[src/rtl/display_scan_arbiter.sv]
// Shared 4-digit 7-segment scan driver: source arbitration, digit multiplexing with blanking, blink and alarm flash.
// Optional LEADING_ZERO_BLANK_EN: blank a zero in the leftmost digit while the alarm is not flashing.
module display_scan_arbiter #(
   parameter int SCAN_DIV  = 2048,
   parameter int BLANK_CYC = 16,
   parameter int BLINK_DIV = 32
) (
   input  logic        clk_osc,
   input  logic        reset,
   input  logic [3:0]  req,
   input  logic [15:0] bcd_src0,
   input  logic [15:0] bcd_src1,
   input  logic [15:0] bcd_src2,
   input  logic [15:0] bcd_src3,
   input  logic [15:0] bcd_time,
   input  logic [3:0]  blink_mask0,
   input  logic [3:0]  blink_mask1,
   input  logic        alarm_flash,
   output logic [3:0]  anode,
   output logic [6:0]  seg,
   output logic [4:0]  grant,
   output logic        frame_tick
);
   localparam int CNT_W = (SCAN_DIV > 1) ? $clog2(SCAN_DIV) : 1;
   localparam int FRM_W = (BLINK_DIV > 1) ? $clog2(BLINK_DIV) : 1;

   typedef enum logic {ST_BLANK, ST_DRIVE} state_t;

   state_t           state_q, state_d;
   logic [CNT_W-1:0] slot_cnt_q, slot_cnt_d;
   logic [1:0]       digit_q, digit_d;
   logic [FRM_W-1:0] frame_cnt_q, frame_cnt_d;
   logic             phase_q, phase_d;
   logic [4:0]       grant_q, grant_d;
   logic [3:0]       anode_q, anode_d;
   logic [6:0]       seg_q, seg_d;

   logic             slot_wrap, frame_end, blink_off;
   logic [15:0]      bcd_sel;
   logic [3:0]       mask_sel, nibble, digit_en;
   logic [6:0]       dec_seg;

   function automatic logic [6:0] decode7(input logic [3:0] n);
      case (n)
         4'd0:    decode7 = 7'b1000000;
         4'd1:    decode7 = 7'b1111001;
         4'd2:    decode7 = 7'b0100100;
         4'd3:    decode7 = 7'b0110000;
         4'd4:    decode7 = 7'b0011001;
         4'd5:    decode7 = 7'b0010010;
         4'd6:    decode7 = 7'b0000010;
         4'd7:    decode7 = 7'b1111000;
         4'd8:    decode7 = 7'b0000000;
         4'd9:    decode7 = 7'b0010000;
         default: decode7 = 7'b1111111;
      endcase
   endfunction

   function automatic logic [4:0] pick_grant(input logic [3:0] r);
      if (r[0])      pick_grant = 5'b00001;
      else if (r[1]) pick_grant = 5'b00010;
      else if (r[2]) pick_grant = 5'b00100;
      else if (r[3]) pick_grant = 5'b01000;
      else           pick_grant = 5'b10000;
   endfunction

   // Scan timing, frame-aligned arbitration and blink phase
   always_comb begin
      slot_wrap   = (slot_cnt_q == CNT_W'(SCAN_DIV - 1));
      frame_end   = slot_wrap && (digit_q == 2'd3);
      slot_cnt_d  = slot_wrap ? '0 : slot_cnt_q + 1'b1;
      digit_d     = slot_wrap ? digit_q + 2'd1 : digit_q;
      grant_d     = frame_end ? pick_grant(req) : grant_q;
      frame_cnt_d = frame_cnt_q;
      phase_d     = phase_q;
      if (frame_end) begin
         if (frame_cnt_q == FRM_W'(BLINK_DIV - 1)) begin
            frame_cnt_d = '0;
            phase_d     = ~phase_q;
         end else begin
            frame_cnt_d = frame_cnt_q + 1'b1;
         end
      end
   end

   // Content of the current digit from the granted source
   always_comb begin
      bcd_sel  = bcd_time;
      mask_sel = 4'b0000;
      if (grant_q[0]) begin
         bcd_sel  = bcd_src0;
         mask_sel = blink_mask0;
      end else if (grant_q[1]) begin
         bcd_sel  = bcd_src1;
         mask_sel = blink_mask1;
      end else if (grant_q[2]) begin
         bcd_sel  = bcd_src2;
      end else if (grant_q[3]) begin
         bcd_sel  = bcd_src3;
      end
      case (digit_q)
         2'd0:    nibble = bcd_sel[3:0];
         2'd1:    nibble = bcd_sel[7:4];
         2'd2:    nibble = bcd_sel[11:8];
         default: nibble = bcd_sel[15:12];
      endcase
      dec_seg = decode7(nibble);
`ifdef LEADING_ZERO_BLANK_EN
      if (digit_q == 2'd3 && nibble == 4'd0) dec_seg = 7'b1111111;
`else
`endif
      blink_off = mask_sel[digit_q] && phase_q;
      digit_en  = ~(4'b0001 << digit_q);
   end

   // Outputs are loaded once per slot at DRIVE entry, so mid-slot input changes never show
   always_comb begin
      state_d = state_q;
      anode_d = anode_q;
      seg_d   = seg_q;
      case (state_q)
         ST_BLANK: begin
            if (slot_cnt_q == CNT_W'(BLANK_CYC)) begin
               state_d = ST_DRIVE;
               if (alarm_flash) begin
                  anode_d = digit_en;
                  seg_d   = phase_q ? 7'b0000000 : 7'b1111111;
               end else if (blink_off) begin
                  anode_d = 4'b1111;
                  seg_d   = 7'b1111111;
               end else begin
                  anode_d = digit_en;
                  seg_d   = dec_seg;
               end
            end
         end
         ST_DRIVE: begin
            if (slot_wrap) begin
               state_d = ST_BLANK;
               anode_d = 4'b1111;
               seg_d   = 7'b1111111;
            end
         end
         default: state_d = ST_BLANK;
      endcase
   end

   always_ff @(posedge clk_osc or posedge reset) begin
      if (reset) begin
         state_q     <= ST_BLANK;
         slot_cnt_q  <= '0;
         digit_q     <= 2'd0;
         frame_cnt_q <= '0;
         phase_q     <= 1'b0;
         grant_q     <= 5'b10000;
         anode_q     <= 4'b1111;
         seg_q       <= 7'b1111111;
      end else begin
         state_q     <= state_d;
         slot_cnt_q  <= slot_cnt_d;
         digit_q     <= digit_d;
         frame_cnt_q <= frame_cnt_d;
         phase_q     <= phase_d;
         grant_q     <= grant_d;
         anode_q     <= anode_d;
         seg_q       <= seg_d;
      end
   end

   assign anode      = anode_q;
   assign seg        = seg_q;
   assign grant      = grant_q;
   assign frame_tick = frame_end;

endmodule

[config.mk]
export PLATFORM = ihp-sg13g2
export DESIGN_NAME = display_scan_arbiter
export DESIGN_NICKNAME = d
export VERILOG_FILES = /design/src/rtl/display_scan_arbiter.sv
export SDC_FILE = /design/constraint.sdc
export NUM_CORES = 1
export LEC_CHECK = 0
export BUFFER_PORTS_ARGS = -buffer_cell sg13g2_buf_2
export CAP_MARGIN = 20
export CORE_UTILIZATION = 40
export CTS_CLUSTER_DIAMETER = 80
export DETAILED_ROUTE_END_ITERATION = 8
export GPL_TIMING_DRIVEN = 0
export MAX_ROUTING_LAYER = Metal4
export PLACE_DENSITY = 0.68
export RECOVER_POWER = 25
export SLEW_MARGIN = 20
export SYNTH_ARGS = -nofsm -noshare
export SYNTH_HDL_FRONTEND = slang
export SYNTH_SLANG_ARGS = --single-unit
[constraint.sdc]
create_clock -name clk_osc -period 1.55 [get_ports clk_osc]
set_clock_uncertainty 0.1 [all_clocks]
set_input_delay 0.0775 -clock clk_osc [delete_from_list [all_inputs] [get_ports clk_osc]]
set_output_delay 0.0775 -clock clk_osc [all_outputs]
set_load 0.05 [all_outputs]
Word-level counts from Yosys, hierarchy flattened
Memory sizes are Yosys's and may differ from the RTL's.
Cells that the tools add are included.
{"block": "op_classes", "n_shift": 1, "n_lt_le_gt_ge": 1, "addsub": 3, "n_mux": 29, "reduce_logical": 5, "n_eq_ne": 8, "bitwise_logic": 3}
{"op": "16-bit 2-to-1 mux", "count": 4}
{"op": "7-bit 2-to-1 mux", "count": 5}
{"op": "5-bit 2-to-1 mux", "count": 5}
{"op": "4-bit 2-to-1 mux", "count": 6}
{"op": "7-bit case mux with 2 select lines", "count": 1}
{"op": "4-bit case mux with 3 select lines", "count": 1}
{"op": "11-bit by 1-bit adder with 11-bit output (second input constant)", "count": 1}
{"op": "11-bit == test (second input constant)", "count": 1}
{"op": "11-bit by 5-bit == test with 1-bit output (second input constant)", "count": 1}
{"op": "11-bit 2-to-1 mux", "count": 1}
{"op": "4-bit case mux with 2 select lines", "count": 1}
{"op": "5-bit by 1-bit adder with 5-bit output (second input constant)", "count": 1}
{"op": "5-bit == test (second input constant)", "count": 1}
{"op": "2-bit == test (second input constant)", "count": 2}
{"op": "4-bit NOT", "count": 1}
{"op": "2-bit AND reduction", "count": 2}
{"op": "1-bit by 2-bit << shifter with 4-bit output (first input constant)", "count": 1}
{"op": "2-bit by 3-bit < comparator with 1-bit output (second input constant)", "count": 1}
{"op": "1-bit 2-to-1 mux", "count": 3}
{"op": "2-bit by 1-bit adder with 2-bit output (second input constant)", "count": 1}
{"op": "1-bit binary-select mux with 2-bit select", "count": 1}
{"op": "2-bit by 1-bit == test with 1-bit output (second input constant)", "count": 1}
{"op": "1-bit logical AND", "count": 2}
{"op": "2-bit logical NOT", "count": 1}
{"op": "4 further kinds", "count": 5}
{"block": "totals", "in_bits": 95, "rom_bits": 112, "reg_bits": 36, "n_memories": 1, "output_inout_bits": 17}
{"name": "(no name shown)", "words": 16, "width": 7, "rd": 1, "rd_ports_with_merged_regs": 0, "write_ports": 0, "line": "44", "text": "case (n)"}

Depth between registers and ports, before layout
An unclocked memory read counts as a cell.
{"block": "depth", "ltp_word": 10, "mapped_depth": 11, "ltp_nobuf": 9}

Worst setup path before layout
Ideal clock, no wire load.
{"block": "synth_path", "kind": "register to register", "from": "register grant_q[3] (netlist: grant[3])", "to": "register seg_q[3] (netlist: seg[3])", "required_time_ps": 1331, "stages_incl_launch_ff": 11, "t_arrival_ps": 1465, "setup_slack_ps": -134, "setup_ps": 119, "cell_sequence": "dfrbpq_1 -> buf_8 -> mux2_1 -> a221oi_1 -> o21ai_1 -> a21o_1 -> nand3_1 -> buf_1 -> xnor2_1 -> a221oi_1 -> a21o_1"}
{"block": "synth_between", "elab_chain_cells": 10}
{"element": "start, declared", "line": "34", "text": "logic [4:0] grant_q, grant_d;"}
{"element": "start signal, assigned", "line": "164", "text": "grant_q <= grant_d;"}
{"element": "16-bit 2-to-1 mux", "line": "98", "text": "end else if (grant_q[3]) begin"}
{"element": "16-bit 2-to-1 mux", "line": "96", "text": "end else if (grant_q[2]) begin"}
{"element": "16-bit 2-to-1 mux", "line": "93", "text": "end else if (grant_q[1]) begin"}
{"element": "16-bit 2-to-1 mux", "line": "90", "text": "if (grant_q[0]) begin"}
{"element": "4-bit case mux with 3 select lines", "line": "101", "text": "case (digit_q)"}
{"element": "memory read 16 x 7 bit"}
{"element": "7-bit 2-to-1 mux", "line": "128", "text": "end else if (blink_off) begin"}
{"element": "7-bit 2-to-1 mux", "line": "125", "text": "if (alarm_flash) begin"}
{"element": "7-bit 2-to-1 mux", "line": "123", "text": "if (slot_cnt_q == CNT_W'(BLANK_CYC)) begin"}
{"element": "7-bit case mux with 2 select lines", "line": "121", "text": "case (state_q)"}
{"element": "end signal, assigned", "line": "166", "text": "seg_q <= seg_d;"}
{"element": "end, declared", "line": "36", "text": "logic [6:0] seg_q, seg_d;"}
Every way passes these cells. The select of a mux whose other input is x is not followed.
A chain may end at the register's enable or synchronous reset.

Worst setup path in the final report
{"block": "layout_path", "from": "register digit_q[0]", "to": "register seg_q[3] (netlist: seg[3])"}
{"block": "layout_between", "elab_chain_cells": 7}
{"element": "start, declared", "line": "31", "text": "logic [1:0] digit_q, digit_d;"}
{"element": "start signal, assigned", "line": "161", "text": "digit_q <= digit_d;"}
{"element": "2-bit == test (tied with other cells)", "line": "101"}
{"element": "4-bit case mux with 3 select lines / 1-bit 2-to-1 mux (equally long branches)", "line": "101, 112"}
{"element": "memory read 16 x 7 bit / 1-bit logical AND (equally long branches)"}
{"element": "7-bit 2-to-1 mux (*)", "line": "128"}
{"element": "7-bit 2-to-1 mux (*)", "line": "125"}
{"element": "7-bit 2-to-1 mux (*)", "line": "123"}
{"element": "7-bit case mux with 2 select lines (*)", "line": "121"}
Every way passes the cells marked *; elsewhere a longest branch is shown, timed or not. The select of a mux whose other input is x is not followed.

==> results.json <==
{
  "fp.coreArea_um2": 10700,
  "die_width_um": 140,
  "ir_drop_mv": 3.28,
  "gp_congestion": 0.574,
  "clock_sinks": 36,
  "crit_top_cell": "a221oi_1",
  "tapCellCount": 0,
  "tritoncts": "done",
  "via_count": 2621,
  "synth_top_area_cell": "dfrbpq_1",
  "num_io_pins": 112,
  "n_antenna_cell": 0,
  "synth_cell_types": 33,
  "cp.buffers_inverters": 3,
  "overflow": 0,
  "synth_top_area_share_pct": 39.8,
  "period_share_pct": 109,
  "cp_slowest_cell": "dfrbpq_2",
  "syn_area_um2": 4430,
  "die-area_um2": 19700,
  "drv_slew": 0,
  "post-route-worst-setup-slack_ns": -0.147,
  "hold_path.class": "in2async",
  "wl_metal3_um": 4850,
  "grt_first_pass_wirelength_um": 18300,
  "wl_metal2_um": 6770,
  "finalSetupViolCount": 7,
  "yosysWarnings": 1,
  "portBuffers": 111,
  "cts-buffers-inserted": 9,
  "drt-wirelength-per-cell_um": 26.4,
  "cts.clk_slew.worst_paths_ns": 0.04,
  "viasPerCell": 5.71,
  "rows": 27,
  "utilization_pct": 59.5,
  "max_cap_viol_count": 0,
  "synth_compound_area_share_pct": 12.4,
  "synth_common_cells": "dfrbpq_1, nand3_1, inv_1, nand2_1, mux2_1",
  "clk_latency_ns": 0.22,
  "pre_cts_ws_ns": -0.617,
  "cp.required_ns": 1.56,
  "dp_hpwl_um": 9640,
  "gr-usage-metal3_pct": 12.3,
  "yosys.area_share.xor_xnor_pct": 6.55,
  "place_area_um2": 5580,
  "grtUsageTotal_pct": 11.6,
  "path_cells": "buf_8 -> buf_1 -> mux2_1 -> a221oi_1 -> nor4_1 -> nor2_1 -> and3_1 -> o21ai_1 -> buf_2 -> a221oi_1 -> a21o_1",
  "r2r_start": "digit_q[0]",
  "use_metal2_pct": 22.2,
  "status": "finished, violations left",
  "yosys.area_share.simple_pct": 22.8,
  "cts_buffer_depth": 2,
  "cts-root-buf": "buf_4",
  "regArea_um2": 1780,
  "routed-wl-metal4_um": 494,
  "final-hold-violation-count": 0,
  "leakagePower_nw": 309,
  "grt_max_degree": 9,
  "synth_area_per_cell_um2": 15.9,
  "synth_nets": 373,
  "wl_um": 12100,
  "synth_area_leaders": "dfrbpq_1, mux2_1, xnor2_1, nand3_1, nand2_1",
  "yosysMostFrequentCell": "dfrbpq_1",
  "tns_ns": -0.864,
  "synthMuxAreaShare_pct": 12.0,
  "critPathLaunchType": "register",
  "synthesis.instances": 278,
  "drc": 0,
  "fillers": 604,
  "worstPathArrival_ns": 1.70,
  "first_global_vias": 2737,
  "multi_input_area_um2": 2440,
  "drt_iter0_markers": 154,
  "dr.pass1.iters": 4,
  "critPathMaxStageDelay_ns": 0.20,
  "fmax_ghz": 0.589,
  "crit_fanout": 6,
  "setup.worst_path.end_class": "register",
  "startpoint": "digit_q[0]",
  "busiest_layer": "Metal2",
  "ant_nets": 0,
  "area_growth_pct": 43.4,
  "tightestPinTransition_ns": 0.238,
  "postLayoutCellArea_um2": 6360,
  "drive_gt1_share_pct": 39.0,
  "rsz0062_at_grt": "yes",
  "ys_ff_latch": 36,
  "violations": "setup timing",
  "cp_top_family": "compound AO/OA/AOI/OAI gates",
  "use_metal4_pct": 0,
  "timing.slew.headroom_pct": 90.5,
  "final_nets": 549,
  "die_y_um": 140,
  "powerDensity_nw_per_um2": 302,
  "drv_fanout": 0,
  "initial_core_util_pct": 41.5,
  "synth_comb_area_leader": "simple AND/OR/NAND/NOR gates",
  "synth-seq-area-share_pct": 39.8,
  "period_minus_slack_ns": 1.70,
  "h-tree-depth": 3,
  "design_power_total_w": 0.00192,
  "grt_antenna_before_repair": 0,
  "dominantRegCellSynth": "dfrbpq_1",
  "worstSetupPathType": "reg2reg"
}
placed cells by master, fill, tap and decap left out, types with 11 or more instances in the layout:
| cell type | synthesis | final |
|---|---|---|
| dfrbpq_1 | 36 | 25 |
| o21ai_1 | 18 | 18 |
| buf_4 | 1 | 16 |
| buf_2 | 3 | 121 |
| nand3_1 | 24 | 24 |
| nand2_1 | 23 | 21 |
| mux2_1 | 21 | 21 |
| a22oi_1 | 12 | 12 |
| nand2b_1 | 15 | 13 |
| xnor2_1 | 16 | 16 |
| dfrbpq_2 | 0 | 11 |
| inv_1 | 23 | 26 |
| buf_1 | 5 | 38 |
final timing paths:
check                      slack [ns]  depth (start not counted)             end
hold / removal                   0.15                          3         phase_q
hold reg to reg                  0.18                          1  frame_cnt_q[2]
setup / recovery                -0.15                         11          seg[3]
max in group asynchronous        0.86                          4        anode[0]
setup reg to reg                -0.15                         11          seg[3]
min in group clk_osc             0.18                          1  frame_cnt_q[2]
timing repair:
item	CTS	global route
setup endpoints to repair	20	15
setup buffers	23	12
pin swaps	22	9
hold endpoints to repair	6	0
hold buffers	5	0
gates resized for setup	43	11
cells by family after synthesis:
group,count (synthesis)
AOI/OAI and AO/OA,51
xor gates and xnor gates,20
buffers and inverters,36
DFF,36
muxes,25
and+or+nand+nor,110
metrics by stage:
step	hold slack, ns	std cells
4_1_cts	0.140	447
3_3_place_gp	0.154	389
2_1_floorplan	0.0731	278
3_5_place_dp	0.157	406
6_report	0.149	459
5_1_grt	0.158	459
state kept, by name, indices dropped and copies added, names as in the netlist:
name / count
slot_cnt_q: 11
seg: 7
frame_cnt_q: 5
grant: 5
anode: 4
digit_q: 2
phase_q: 1
state_q: 1
cell type report:
cell class,instances,area share (%)
multi-input cells,206,38.4
repair buffers,168,26.5
clock inverters,4,0.342
clock buffers,12,2.40
plain buffers,9,2.03
flip-flops and latches,36,28.1
inverters,24,2.28
power breakdown:
group | switching [W] | internal [W]
clock network | 0.000220 | 0.000242
logic | 0.0000969 | 0.000121
registers | 0.00000434 | 0.00123
total | 0.000321 | 0.00160
layer usage:
metal	up-vias	part of all wire [%]
Metal2	1180	56
Metal5	-	0
Metal4	0	4.1
Metal1	1376	-
Metal3	65	40
worst register-to-register path, delay by kind of cell, from the launching register on:
| family | cells | stage delay [ns] |
|---|---|---|
| AO/OA/AOI/OAI | 4 | 0.44 |
| AND/OR/NAND/NOR | 3 | 0.33 |
| buffers and inverters | 3 | 0.32 |
| flip-flops | 1 | 0.20 |
| multiplexers | 1 | 0.19 |
Note: power is estimated with default switching activity, not from simulation.
